[config.mk]
export PLATFORM = asap7
export DESIGN_NAME = i2c_target_regfile
export DESIGN_NICKNAME = d
export VERILOG_FILES = /design/src/rtl/i2c_target_regfile.sv
export SDC_FILE = /design/constraint.sdc
export NUM_CORES = 1
export LEC_CHECK = 0
export BUFFER_PORTS_ARGS = -buffer_cell BUFx2_ASAP7_75t_R
export CAP_MARGIN = 20
export CORE_MARGIN = 1
export CORE_UTILIZATION = 25
export CORNER = BC
export DETAILED_ROUTE_END_ITERATION = 8
export PLACE_DENSITY_LB_ADDON = 0.15
export SLEW_MARGIN = 20
export SYNTH_ARGS = -nofsm -noshare
export SYNTH_HDL_FRONTEND = slang
export SYNTH_SLANG_ARGS = --single-unit
[constraint.sdc]
# times in ps, capacitances in fF
create_clock -name sysclk -period 650 [get_ports sysclk]
set_clock_uncertainty 10 [all_clocks]
set_input_delay 65 -clock sysclk [delete_from_list [all_inputs] [get_ports sysclk]]
set_output_delay 65 -clock sysclk [all_outputs]
set_load 3 [all_outputs]
[src/rtl/i2c_target_regfile.sv]
// rtl/i2c_target_regfile.sv - I2C target with pointer-addressed register file and local host port
// Optional SCL stretching after written data bytes: define I2C_TGT_STRETCH_EN.
module i2c_target_regfile #(
    parameter logic [6:0] ADDR  = 7'h39,
    parameter int         DEPTH = 16,
    parameter int         FILT  = 3
) (
    input  logic                     sysclk,
    input  logic                     reset,
    input  logic                     scl_i,
    input  logic                     sda_i,
    output logic                     sda_o,
    output logic                     scl_o,
    input  logic [$clog2(DEPTH)-1:0] loc_addr,
    input  logic                     loc_wr,
    input  logic [7:0]               loc_d,
    output logic [7:0]               loc_q,
    output logic                     wr_strobe,
    output logic [$clog2(DEPTH)-1:0] wr_index,
    output logic [7:0]               wr_data,
    output logic                     busy,
    input  logic                     wr_ready
);
    localparam int AW = $clog2(DEPTH);

    typedef enum logic [3:0] {
        S_IDLE, S_ADDR, S_ADDR_ACK, S_PTR, S_PTR_ACK,
        S_WDATA, S_WDATA_ACK, S_RDATA, S_RDATA_ACK, S_IGNORE
    } state_t;

    // Bit 0 carries SCL, bit 1 carries SDA through synchroniser and filter.
    logic [1:0] sync1, sync2, filt, filt_d;
    logic [7:0] fcnt [2];

    always_ff @(posedge sysclk or posedge reset) begin
        if (reset) begin
            sync1   <= 2'b11;
            sync2   <= 2'b11;
            filt    <= 2'b11;
            filt_d  <= 2'b11;
            fcnt[0] <= '0;
            fcnt[1] <= '0;
        end else begin
            sync1  <= {sda_i, scl_i};
            sync2  <= sync1;
            filt_d <= filt;
            for (int i = 0; i < 2; i++) begin
                if (sync2[i] != filt[i]) begin
                    if (fcnt[i] >= 8'(FILT - 1)) begin
                        filt[i] <= sync2[i];
                        fcnt[i] <= '0;
                    end else begin
                        fcnt[i] <= fcnt[i] + 8'd1;
                    end
                end else begin
                    fcnt[i] <= '0;
                end
            end
        end
    end

    logic scl_rise, scl_fall, start, stop;
    assign scl_rise = filt[0] & ~filt_d[0];
    assign scl_fall = ~filt[0] & filt_d[0];
    assign start    = filt[0] & filt_d[0] & filt_d[1] & ~filt[1];
    assign stop     = filt[0] & filt_d[0] & ~filt_d[1] & filt[1];

    state_t          state;
    logic [7:0]      shreg;
    logic [3:0]      bitcnt;
    logic            rw, mack;
    logic [AW-1:0]   ptr, ptr_nxt;
    logic [7:0]      rf [DEPTH];

    assign ptr_nxt = ptr + 1'b1;

    always_ff @(posedge sysclk or posedge reset) begin
        if (reset) begin
            state     <= S_IDLE;
            sda_o     <= 1'b1;
            busy      <= 1'b0;
            ptr       <= '0;
            shreg     <= '0;
            bitcnt    <= '0;
            rw        <= 1'b0;
            mack      <= 1'b1;
            wr_strobe <= 1'b0;
            wr_index  <= '0;
            wr_data   <= '0;
            for (int i = 0; i < DEPTH; i++) rf[i] <= '0;
        end else begin
            wr_strobe <= 1'b0;
            // Local write comes first so a same-cycle I2C write to that index overrides it.
            if (loc_wr) rf[loc_addr] <= loc_d;
            if (start) begin
                state  <= S_ADDR;
                bitcnt <= '0;
                busy   <= 1'b1;
                sda_o  <= 1'b1;
            end else if (stop) begin
                state <= S_IDLE;
                busy  <= 1'b0;
                sda_o <= 1'b1;
            end else begin
                case (state)
                    S_ADDR, S_PTR, S_WDATA: begin
                        if (scl_rise && bitcnt < 4'd8) begin
                            shreg  <= {shreg[6:0], filt[1]};
                            bitcnt <= bitcnt + 4'd1;
                        end else if (scl_fall && bitcnt == 4'd8) begin
                            bitcnt <= '0;
                            if (state == S_ADDR) begin
                                if (shreg[7:1] == ADDR) begin
                                    sda_o <= 1'b0;
                                    rw    <= shreg[0];
                                    state <= S_ADDR_ACK;
                                end else begin
                                    state <= S_IGNORE;
                                end
                            end else if (state == S_PTR) begin
                                ptr   <= shreg[AW-1:0];
                                sda_o <= 1'b0;
                                state <= S_PTR_ACK;
                            end else begin
                                rf[ptr]   <= shreg;
                                wr_strobe <= 1'b1;
                                wr_index  <= ptr;
                                wr_data   <= shreg;
                                ptr       <= ptr_nxt;
                                sda_o     <= 1'b0;
                                state     <= S_WDATA_ACK;
                            end
                        end
                    end
                    S_ADDR_ACK: if (scl_fall) begin
                        if (rw) begin
                            shreg <= rf[ptr];
                            sda_o <= rf[ptr][7];
                            state <= S_RDATA;
                        end else begin
                            sda_o <= 1'b1;
                            state <= S_PTR;
                        end
                    end
                    S_PTR_ACK, S_WDATA_ACK: if (scl_fall) begin
                        sda_o <= 1'b1;
                        state <= S_WDATA;
                    end
                    S_RDATA: begin
                        if (scl_rise && bitcnt < 4'd8) bitcnt <= bitcnt + 4'd1;
                        if (scl_fall) begin
                            if (bitcnt == 4'd8) begin
                                sda_o  <= 1'b1;
                                bitcnt <= '0;
                                state  <= S_RDATA_ACK;
                            end else begin
                                sda_o <= shreg[6];
                                shreg <= {shreg[6:0], 1'b0};
                            end
                        end
                    end
                    S_RDATA_ACK: begin
                        if (scl_rise) mack <= filt[1];
                        if (scl_fall) begin
                            if (!mack) begin
                                ptr   <= ptr_nxt;
                                shreg <= rf[ptr_nxt];
                                sda_o <= rf[ptr_nxt][7];
                                state <= S_RDATA;
                            end else begin
                                state <= S_IGNORE;
                            end
                        end
                    end
                    default: sda_o <= 1'b1;
                endcase
            end
        end
    end

    always_ff @(posedge sysclk or posedge reset) begin
        if (reset) loc_q <= '0;
        else       loc_q <= rf[loc_addr];
    end

`ifdef I2C_TGT_STRETCH_EN
    logic scl_hold_n, stretch_set;
    assign stretch_set = (state == S_WDATA_ACK) && scl_fall && !start && !stop;

    always_ff @(posedge sysclk or posedge reset) begin
        if (reset)                                            scl_hold_n <= 1'b1;
        else if (stop || state == S_IDLE || state == S_IGNORE) scl_hold_n <= 1'b1;
        else if (stretch_set)                                 scl_hold_n <= 1'b0;
        else if (wr_ready)                                    scl_hold_n <= 1'b1;
    end
    assign scl_o = scl_hold_n;
`else
    logic unused_wr_ready;
    assign unused_wr_ready = wr_ready;
    assign scl_o = 1'b1;
`endif
endmodule

==> results of run 1 <==
cell usage after synthesis (4+ instances only):
library cell	count	share of area, %
AND3x1	32	1.3
AO222x2	4	0.34
OR3x1	53	2.2
BUFx3	21	0.88
AO32x1	13	0.73
AOI21x1	65	3.6
AND5x1	7	0.39
AND2x2	28	1.2
NAND2x1	349	15
XOR2x2	4	0.31
OR5x1	9	0.50
AND4x1	11	0.54
DFFASRHQNx1	185	34
OR4x1	23	1.1
OAI21x1	4	0.22
XNOR2x2	5	0.38
INVx1	125	2.6
OA211x2	197	11
NOR2x1	62	2.6
OA21x2	199	9.7
BUFx2	142	5.0
AO21x1	112	4.7
layout make-up:
cell class              count  area share (%)
clock buffers              20            2.66
clock inverters            12           0.847
inverters                 128            2.59
multi-input cells        1197            53.1
flip-flops and latches    185            31.3
well taps                 266            3.46
tie cells                 186            3.63
repair buffers             61            2.37
report_power, final:
part,total (uW),switching [uW],internal [uW],leakage [uW]
Sequential,709,188,521,0.0215
Clock,489,211,279,0.00698
Combinational,1190,621,567,0.0899
Total,2390,1020,1370,0.118
registers in the layout, indices dropped and copies added, names as in the netlist, 2 cells and up:
signal and cells:
filt 2, fcnt 4, sync2 2, sync1 2, ptr 4, state 4
wr_index 4, bitcnt 4, shreg 8, rf 128, wr_data 8, loc_q 8
filt_d 2
metrics by stage:
stage	setup slack, ps	instances	util, %
final	242	2055	27.1
after global placement	256	2017	26.1
after CTS	265	2053	27.0
after detailed placement	255	2017	26.1
after floorplan	85.3	1867	-
after global routing	250	2055	27.1
logic make-up (layout without fill, tap and decap cells):
| logic type | Yosys count | count (layout) | share of synthesized area (%) |
|---|---|---|---|
| AOI/OAI and AO/OA | 607 | 607 | 31.4 |
| xor gates and xnor gates | 9 | 9 | 0.693 |
| buffers and inverters | 299 | 221 | 9.24 |
| DFF | 185 | 185 | 33.7 |
| other | 1 | 186 | 0.0210 |
| and+or+nand+nor | 581 | 581 | 25.0 |
layer usage:
metal	routed length, um	part of all wire [%]
M2	2890	41
M3	3590	51
M4	498	7.0
M6	0	0
M5	127	1.8
M7	0	0
worst reg2reg max path, delay by kind of cell (launching register included):
| family | cells | stage delay [ps] |
|---|---|---|
| buffers and inverters | 3 | 98 |
| DFF | 1 | 48 |
| AOI/OAI and AO/OA | 2 | 65 |
| and+or+nand+nor | 3 | 144 |
| xor gates and xnor gates | 1 | 40 |
how the worst max path moves through the flow:
stage | start | endpoint | slack, ps | cells past startpoint
after global placement | loc_addr[1] | rf[42]$_DFFE_PP0P_ | 256 | 6
after CTS | ptr[1]$_DFFE_PP0P_ | rf[46]$_DFFE_PP0P_ | 265 | 6
after floorplan | reset | filt[0]$_DFFE_PP1P_ | 85 | 1
final | ptr[1]$_DFFE_PP0P_ | sda_o$_DFFE_PP1P_ | 242 | 9
after global routing | ptr[1]$_DFFE_PP0P_ | shreg[5]$_DFFE_PP0P_ | 250 | 9
after detailed placement | loc_addr[1] | rf[42]$_DFFE_PP0P_ | 255 | 6
repair_timing:
item / CTS / global route
setup buffers: 0 / 0
hold endpoints to repair: 2 / 0
hold buffers: 4 / 0
placed cells by master, fill, tap and decap left out, types with 3 or more instances in the layout:
master / instances
AO21x1: 112
OR5x1: 9
OA21x2: 199
XNOR2x2: 5
AOI21x1: 65
INVx5: 6
OA211x2: 197
NAND3x1: 3
OR3x1: 53
OR2x2: 3
AO33x2: 3
DFFASRHQNx1: 185
TIEHIx1: 186
OAI21x1: 4
AO222x2: 4
XOR2x2: 4
AO32x1: 13
AND3x1: 32
INVx1: 124
AND5x1: 7
BUFx3: 15
INVx3: 3
BUFx2: 42
AND4x1: 11
AND2x2: 28
CKINVDCx6p67: 3
NAND2x1: 349
OR4x1: 23
BUFx16f: 18
NOR2x1: 62
==> flow_summary.yaml, run 1 <==
outcome:
  outcome: "complete, no violations"
pwr:
  power_density_nw_per_um2: 10700
  total_power_uw: 2390
  ir_drop_v: 0.00362
  p_leak_uw: 0.118
global_routing:
  use_m4_pct: 2.05
  use_m2_pct: 20.4
  grt_pass1_vias: 14058
  grt-busiest-layer: "M2"
  overflow: 0
  grt_pass1_wl_um: 9830
  track_usage_pct: 8.81
  m3_usage_pct: 18.4
  grt_max_degree: 135
timing:
  period_minus_slack_ps: 408
  setup_viol: 0
  hold_ws_ps: 8.37
  max_slew_margin_pct: 32.3
  fin_crit_sh_pct: 62.8
  hold_viol: 0
  final.setup.tns_ps: 0
  rsz0062_at_grt: "false"
  worst_pin_slew_ps: 217
  slew_viol_final: 0
  max_freq_mhz: 2450
routing:
  viasPerCell: 8.19
  postRouteAntennaNets: 0
  first_pass_iters: 5
  drt-total-wl_um: 7110
  drc_errors: 0
  drt_iter0_markers: 434
  vias: 16833
  wl_per_cell_um: 3.46
finish:
  fill_cells: 3868
  diodes: 0
  drive_gt1_share_pct: 30.3
  areaGrowthSynthToFinish_pct: 7.45
  final_nets: 1794
  regArea_um2: 70.1
  final_area_um2: 224
  multi_input_area_um2: 119
die:
  dieArea_um2: 953
  fp.dieH_um: 30.9
  die_x_um: 30.9
  initial_core_util_pct: 25.2
  core_area_um2: 825
  io_pins: 42
  fp-row-count: 106
clock_tree:
  cts_resized: 0
  clk_path_buf_depth: 2
  clk_pin_slew_ps: 13
  numCtsBuffers: 17
  htree_levels: 4
  clkSinkCount: 185
  clk-insertion-delay-late_ps: 66
  cts_tree: "done"
  clock-root-buffer: "BUFx8"
critical_path:
  r2r-start: "ptr[1]$_DFFE_PP0P_"
  cp.arrival_ps: 457
  reg2reg_slack_ps: 242
  end_kind: "register"
  cp.required_ps: 699
  critPathKind: "register to register"
  slowest_delay_ps: 63
  crit_family: "simple AND/OR/NAND/NOR gates"
  r2r-end: "sda_o$_DFFE_PP1P_"
  path_max_fanout: 57
  cp_cell_sequence: "BUFx6f > BUFx16f > BUFx16f > NOR2x1 > XNOR2x2 > NOR2x1 > OA211x2 > OR4x1 > OA21x2"
  worst_path_max_delay_cell: "NOR2x1"
  reg2reg_depth: 9
  critPathLaunchType: "register"
  worst-path-buf-inv: 3
worst_hold_path:
  hold_path.class: "input pin to async pin"
synth:
  yosysWarnings: 1
  synth-seq-cells: 185
  syn-mean-instance-area_um2: 0.124
  synth_cell_type_count: 40
  ys_seq_area_share_pct: 33.7
  synth_flop_cell: "DFFASRHQNx1"
  synth-async-reset-ratio_pct: 100
  syn_inst: 1682
  syn-cell-area_um2: 208
place:
  port-buffer-count: 39
  place.gp.congestion: 0.607
  dpl.hpwl_um: 4730
  placedInstanceArea_um2: 215
flow_run:
  maxCapViolCount: 0
Power figures use the tool's default switching activity.
==> run 2, diff against run 1 <==
==> constraint.sdc (replaced) <==
# times in ps, capacitances in fF
create_clock -name sysclk -period 415 [get_ports sysclk]
set_clock_uncertainty 10 [all_clocks]
set_input_delay 41.5 -clock sysclk [delete_from_list [all_inputs] [get_ports sysclk]]
set_output_delay 41.5 -clock sysclk [all_outputs]
set_load 3 [all_outputs]
==> run 2 against run 1 <==
Effect of this change:
- clock power up 59%
- fmax up 18%
- hold slack got worse by 0.38 ps
- clock-buffer cell count grew 3
- critical endpoint is now shreg[2]$_DFFE_PP0P_
==> flow_summary.yaml, run 2 (synthesis results as in run 1) <==
routing:
  wl_m4_um: 532
  dr_wl_m3_um: 3550
  wl_per_cell_um: 3.44
  first_pass_iters: 4
  drt-m2-wl_um: 2970
  drt-total-wl_um: 7150
  vias: 17158
  viasPerCell: 8.25
  postRouteAntennaNets: 0
  drt_iter0_markers: 426
  drc_errors: 0
critical_path:
  crit_path_start: "ptr[1]$_DFFE_PP0P_"
  cp.arrival_ps: 391
  path_max_fanout: 96
  r2r-end: "shreg[2]$_DFFE_PP0P_"
  end_kind: "register"
  cp.required_ps: 461
  r2r-start: "ptr[1]$_DFFE_PP0P_"
  reg2reg_depth: 6
  endpoint: "shreg[2]$_DFFE_PP0P_"
  reg2reg_slack_ps: 69
  critPathKind: "register to register"
  critPathLaunchType: "register"
die:
  fp-row-count: 106
  fp.dieH_um: 30.9
  die_x_um: 30.9
  dieArea_um2: 953
  core_area_um2: 825
  io_pins: 42
  initial_core_util_pct: 25.2
timing:
  rsz0062_at_grt: "false"
  setup_viol: 0
  max_freq_mhz: 2890
  setup_slack_ps: 69.0
  hold_viol: 0
  final.setup.tns_ps: 0
  period_minus_slack_ps: 346
  fin_crit_sh_pct: 83.4
  slew_viol_final: 0
  worst_pin_slew_ps: 214
  hold_ws_ps: 7.99
  max_slew_margin_pct: 33.2
global_routing:
  overflow: 0
  grt_max_degree: 97
  grt_pass1_vias: 14102
  grt_pass1_wl_um: 9910
  track_usage_pct: 8.86
finish:
  areaGrowthSynthToFinish_pct: 8.49
  mostFrequentLayoutCells: "349 x NAND2x1, 199 x OA21x2, 197 x OA211x2"
  largest_register_ffs: 128
  largest_register: "rf"
  utilization_pct: 27.4
  final_common_cell: "NAND2x1"
  fill_cells: 3833
  final_nets: 1820
  regArea_um2: 70.1
  drive_gt1_share_pct: 31.3
  diodes: 0
  multi_input_area_um2: 119
clock_tree:
  clk-insertion-delay-late_ps: 70
  clk_pin_slew_ps: 13
  clkSinkCount: 185
  clock-root-buffer: "BUFx8"
  numCtsBuffers: 17
  htree_levels: 4
  clk_path_buf_depth: 2
  cts_tree: "done"
  cts_resized: 0
place:
  pre_cts_slack_ps: 76.0
  place.gp.congestion: 0.583
  dpl.hpwl_um: 4870
  port-buffer-count: 39
worst_hold_path:
  hold_path.class: "input pin to async pin"
flow_run:
  maxCapViolCount: 0
pwr:
  p_leak_uw: 0.119
  power_density_nw_per_um2: 16700
  total_power_uw: 3770
  ir_drop_v: 0.00474
outcome:
  outcome: "complete, no violations"
[run 2: cell count changes in the layout (fill, tap and decap cells not counted), sizes merged]
cell | previous run | this run
INV | 137 | 134
BUF | 81 | 110
[run 2: area by class of cell]
class	count	area share, %
multi-input combinational	1197	52.6
sequential	185	31.0
tie	186	3.60
tap	266	3.43
timing repair buffer	87	3.24
clock buffer	23	2.86
inverter	128	2.57
clock inverter	9	0.664
[run 2: timing repair]
action                                 in CTS  in global routing
endpoints found under the hold margin      18                  0
hold buffers                               10                  0
setup buffers                               0                  0
[run 2: power by group]
group          leakage, uW  internal (uW)  switching [uW]  total (uW)
sequential          0.0215            815             227        1040
clock              0.00713            462             315         777
combinational       0.0907            896            1050        1950
[run 2: through the flow]
stage                     area (um2)  cells
after floorplan                  216   1867
after global placement           217   2039
after CTS                        226   2081
after global routing             226   2081
final                            226   2081
after detailed placement         217   2039
[run 2: worst min-delay path by stage]
stage	start	to	slack (ps)	depth (start not counted)
floorplan	sync1[0]$_DFF_PP1_	sync2[0]$_DFF_PP1_	21	1
global placement	sync1[1]$_DFF_PP1_	sync2[1]$_DFF_PP1_	22	1
global route	loc_addr[3]	loc_q[5]$_DFF_PP0_	5	2
finish	reset	wr_strobe$_DFF_PP0_	8	4
detailed placement	sync1[1]$_DFF_PP1_	sync2[1]$_DFF_PP1_	21	1
CTS	scl_i	sync1[0]$_DFF_PP1_	0.7	5
[run 2: worst max-delay path, cell delays in order, from the launching register on]
cell	delay (ps)
DFFASRHQNx1	71
BUFx6f	36
OA211x2	54
OR3x1	25
AO33x2	30
OR5x1	33
OA21x2	21
[run 2: per-layer routing]
layer | track usage [%] | share of wire [%] | vias up
M7 | 0 | 0 | -
M6 | 0 | 0 | 0
M5 | 1.37 | 1.4 | 0
M4 | 2.21 | 7.4 | 92
M3 | 18.2 | 50 | 1005
M2 | 21.3 | 42 | 10180
M1 | - | - | 5881
==> run 3, diff against run 2 <==
--- a/config.mk
+++ b/config.mk
@@ -5,6 +5,7 @@
 export SDC_FILE = /design/constraint.sdc
 export NUM_CORES = 1
 export LEC_CHECK = 0
+export ABC_AREA = 1
 export BUFFER_PORTS_ARGS = -buffer_cell BUFx2_ASAP7_75t_R
 export CAP_MARGIN = 20
 export CORE_MARGIN = 1
==> constraint.sdc (replaced) <==
# times in ps, capacitances in fF
create_clock -name sysclk -period 279 [get_ports sysclk]
set_clock_uncertainty 10 [all_clocks]
set_input_delay 27.9 -clock sysclk [delete_from_list [all_inputs] [get_ports sysclk]]
set_output_delay 27.9 -clock sysclk [all_outputs]
set_load 3 [all_outputs]
==> run 3 against run 2 <==
Effect of this change:
- synthesized area grew 3.2%
- routed wire length rose by 3.0%
- flip-flop and latch count is the same
- die area rose by 3.0%
- first-iteration DRC count decreased by 43%
- register-to-register slack got worse by 60 ps
- critical path depth is 3 higher
- design area grew 7.9%
- via count up 0.20%
- sequential share of layout area decreased by 2.3 points
- global-route usage rose by 0.22 points
- critical path type unchanged
==> flow_summary.yaml, run 3 <==
clock_tree:
  clock-root-buffer: "BUFx8"
  clkSinkCount: 185
  htree_levels: 4
  clk_pin_slew_ps: 16
  clk-insertion-delay-late_ps: 72
  cts_tree: "done"
  numCtsBuffers: 17
  clk_path_buf_depth: 2
synth:
  synth-seq-cells: 185
  synth_area_leaders: "DFFASRHQNx1 33%, NAND2x1 13%, NOR2x1 7.9%"
  synth_cell_type_count: 35
  synth_common_cells: "314 x NAND2x1, 204 x INVx1, 193 x NOR2x1, 185 x DFFASRHQNx1, 129 x AO21x1"
  syn-cell-area_um2: 215
  synth_top_area_share_pct: 32.6
  yosysMostFrequentCell: "NAND2x1"
  yosysWarnings: 1
  syn_inst: 1741
  synth-async-reset-ratio_pct: 100
  syn-mean-instance-area_um2: 0.124
  synth_flop_cell: "DFFASRHQNx1"
  ys_seq_area_share_pct: 32.6
  yosys.area.top_type: "DFFASRHQNx1"
pwr:
  power_density_nw_per_um2: 23900
  p_sw_uw: 2930
  total_power_uw: 5830
  ir_drop_v: 0.00990
  switching_share_pct: 50.4
  pwr-share-comb_pct: 58.0
  clkPwrFrac_pct: 18.9
  p_leak_uw: 0.134
  intPower_uw: 2890
  seqPwrFrac_pct: 23.1
place:
  dpl.hpwl_um: 5310
  pre_cts_slack_ps: 2.05
  port-buffer-count: 39
  place.gp.congestion: 0.597
  dp.cells: 2200
flow_run:
  maxCapViolCount: 0
critical_path:
  cp.arrival_ps: 306
  cp.required_ps: 314
  path_max_fanout: 13
  critPathKind: "register to register"
  critPathLaunchType: "register"
  end_kind: "register"
routing:
  drc_errors: 0
  wl_per_cell_um: 3.24
  drt-total-wl_um: 7370
  postRouteAntennaNets: 0
  viasPerCell: 7.55
  first_pass_iters: 4
  vias: 17192
  drt_iter0_markers: 242
finish:
  utilization_pct: 28.6
  final_nets: 2011
  final_common_cell: "NAND2x1"
  largest_register_ffs: 128
  mostFrequentLayoutCells: "313 x NAND2x1, 203 x INVx1, 188 x NOR2x1"
  diodes: 0
  finalNonFillerCells: 2277
  drive_gt1_share_pct: 19.6
  areaGrowthSynthToFinish_pct: 13.4
  largest_register: "rf"
outcome:
  outcome: "complete, no violations"
die:
  fp.dieH_um: 31.3
  io_pins: 42
  fp-row-count: 108
  dieArea_um2: 982
  die_x_um: 31.3
  core_area_um2: 853
  initial_core_util_pct: 25.2
global_routing:
  grt_pass1_wl_um: 10200
  grt_max_degree: 48
  track_usage_pct: 9.08
  grt_pass1_vias: 14665
  overflow: 0
timing:
  hold_viol: 0
  final.setup.tns_ps: 0
  fin_crit_sh_pct: 96.9
  rsz0062_at_grt: "false"
  period_minus_slack_ps: 270
  worst_pin_slew_ps: 129
  setup_slack_ps: 8.66
  max_freq_mhz: 3700
  slew_viol_final: 0
  max_slew_margin_pct: 59.7
  setup_viol: 0
worst_hold_path:
  hold_path.class: "input pin to register"
run 3: power groups by stage:
| stage | logic [uW] | registers, uW | clock network, uW |
|---|---|---|---|
| after CTS | 3370 | 1350 | 1130 |
| final | 3380 | 1350 | 1100 |
| after detailed placement | 3350 | 1360 | 0 |
| after global placement | 3350 | 1360 | 0 |
| after global routing | 3510 | 1360 | 1160 |
| after floorplan | 2750 | 1310 | 0 |
run 3: cell families (layout without fill, tap and decap cells):
kind of cell	Yosys count	count (layout)	synth area share [%]
buffers and inverters	328	408	8.74
DFF	185	185	32.6
and+or+nand+nor	643	643	27.7
xor gates and xnor gates	5	5	0.373
AOI/OAI and AO/OA	579	579	30.6
other	1	186	0.0203
run 3: path summary, 6_finish.rpt:
path | startpoint | endpoint | slack (ps) | depth (start not counted)
worst min register to register | sync1[1]$_DFF_PP1_ | sync2[1]$_DFF_PP1_ | 21 | 1
max in group asynchronous | reset | sda_o$_DFFE_PP1P_ | 175 | 6
min in group asynchronous | reset | rf[65]$_DFFE_PP0P_ | 7 | 6
worst min-delay path | loc_d[2] | rf[122]$_DFFE_PP0P_ | 3 | 4
worst max register to register | filt[0]$_DFFE_PP1P_ | rf[5]$_DFFE_PP0P_ | 9 | 9
worst max-delay path | filt[0]$_DFFE_PP1P_ | rf[5]$_DFFE_PP0P_ | 9 | 9
run 3: per-layer routing:
| metal | GRT usage (%) | routed length, um | share of wire (%) |
|---|---|---|---|
| M7 | 0 | 0 | 0 |
| M6 | 0 | 0 | 0 |
| M5 | 1.92 | 151 | 2.0 |
| M4 | 1.88 | 459 | 6.2 |
| M3 | 18.6 | 3660 | 50 |
| M2 | 21.7 | 3100 | 42 |
run 3: worst max-delay path, cell delays in order (launching register included):
cell	delay (ps)
DFFASRHQNx1	52
INVx4	13
NOR2x1	18
NAND2x2	18
NOR2x2	23
NAND2x2	30
NOR2x2	31
NOR2x1	22
NAND2x1	10
NAND2x1	10
run 3: stage by stage:
| step | cell area, um2 | hold slack, ps |
|---|---|---|
| 6_report | 244 | 3.40 |
| 5_1_grt | 244 | 1.33 |
| 4_1_cts | 242 | 0.239 |
| 3_5_place_dp | 232 | 19.1 |
| 3_3_place_gp | 232 | 19.1 |
| 2_1_floorplan | 223 | 7.93 |
run 3: timing repair:
action,in CTS,in global routing
gates resized for setup,4,2
pin swaps,0,5
setup buffers,3,17
hold buffers,24,1
setup endpoints to repair,12,18
endpoints found under the hold margin,76,1
run 3: layout make-up:
| cell class | instances | area (um2) |
|---|---|---|
| Fill cell | 4043 | 610 |
| Multi-Input combinational cell | 1227 | 126 |
| Sequential cell | 185 | 70.1 |
| Timing Repair Buffer | 162 | 14.3 |
| Inverter | 214 | 9.62 |
| Tie cell | 186 | 8.14 |
| Tap cell | 271 | 7.90 |
| Clock buffer | 21 | 5.80 |
| Clock inverter | 11 | 1.46 |
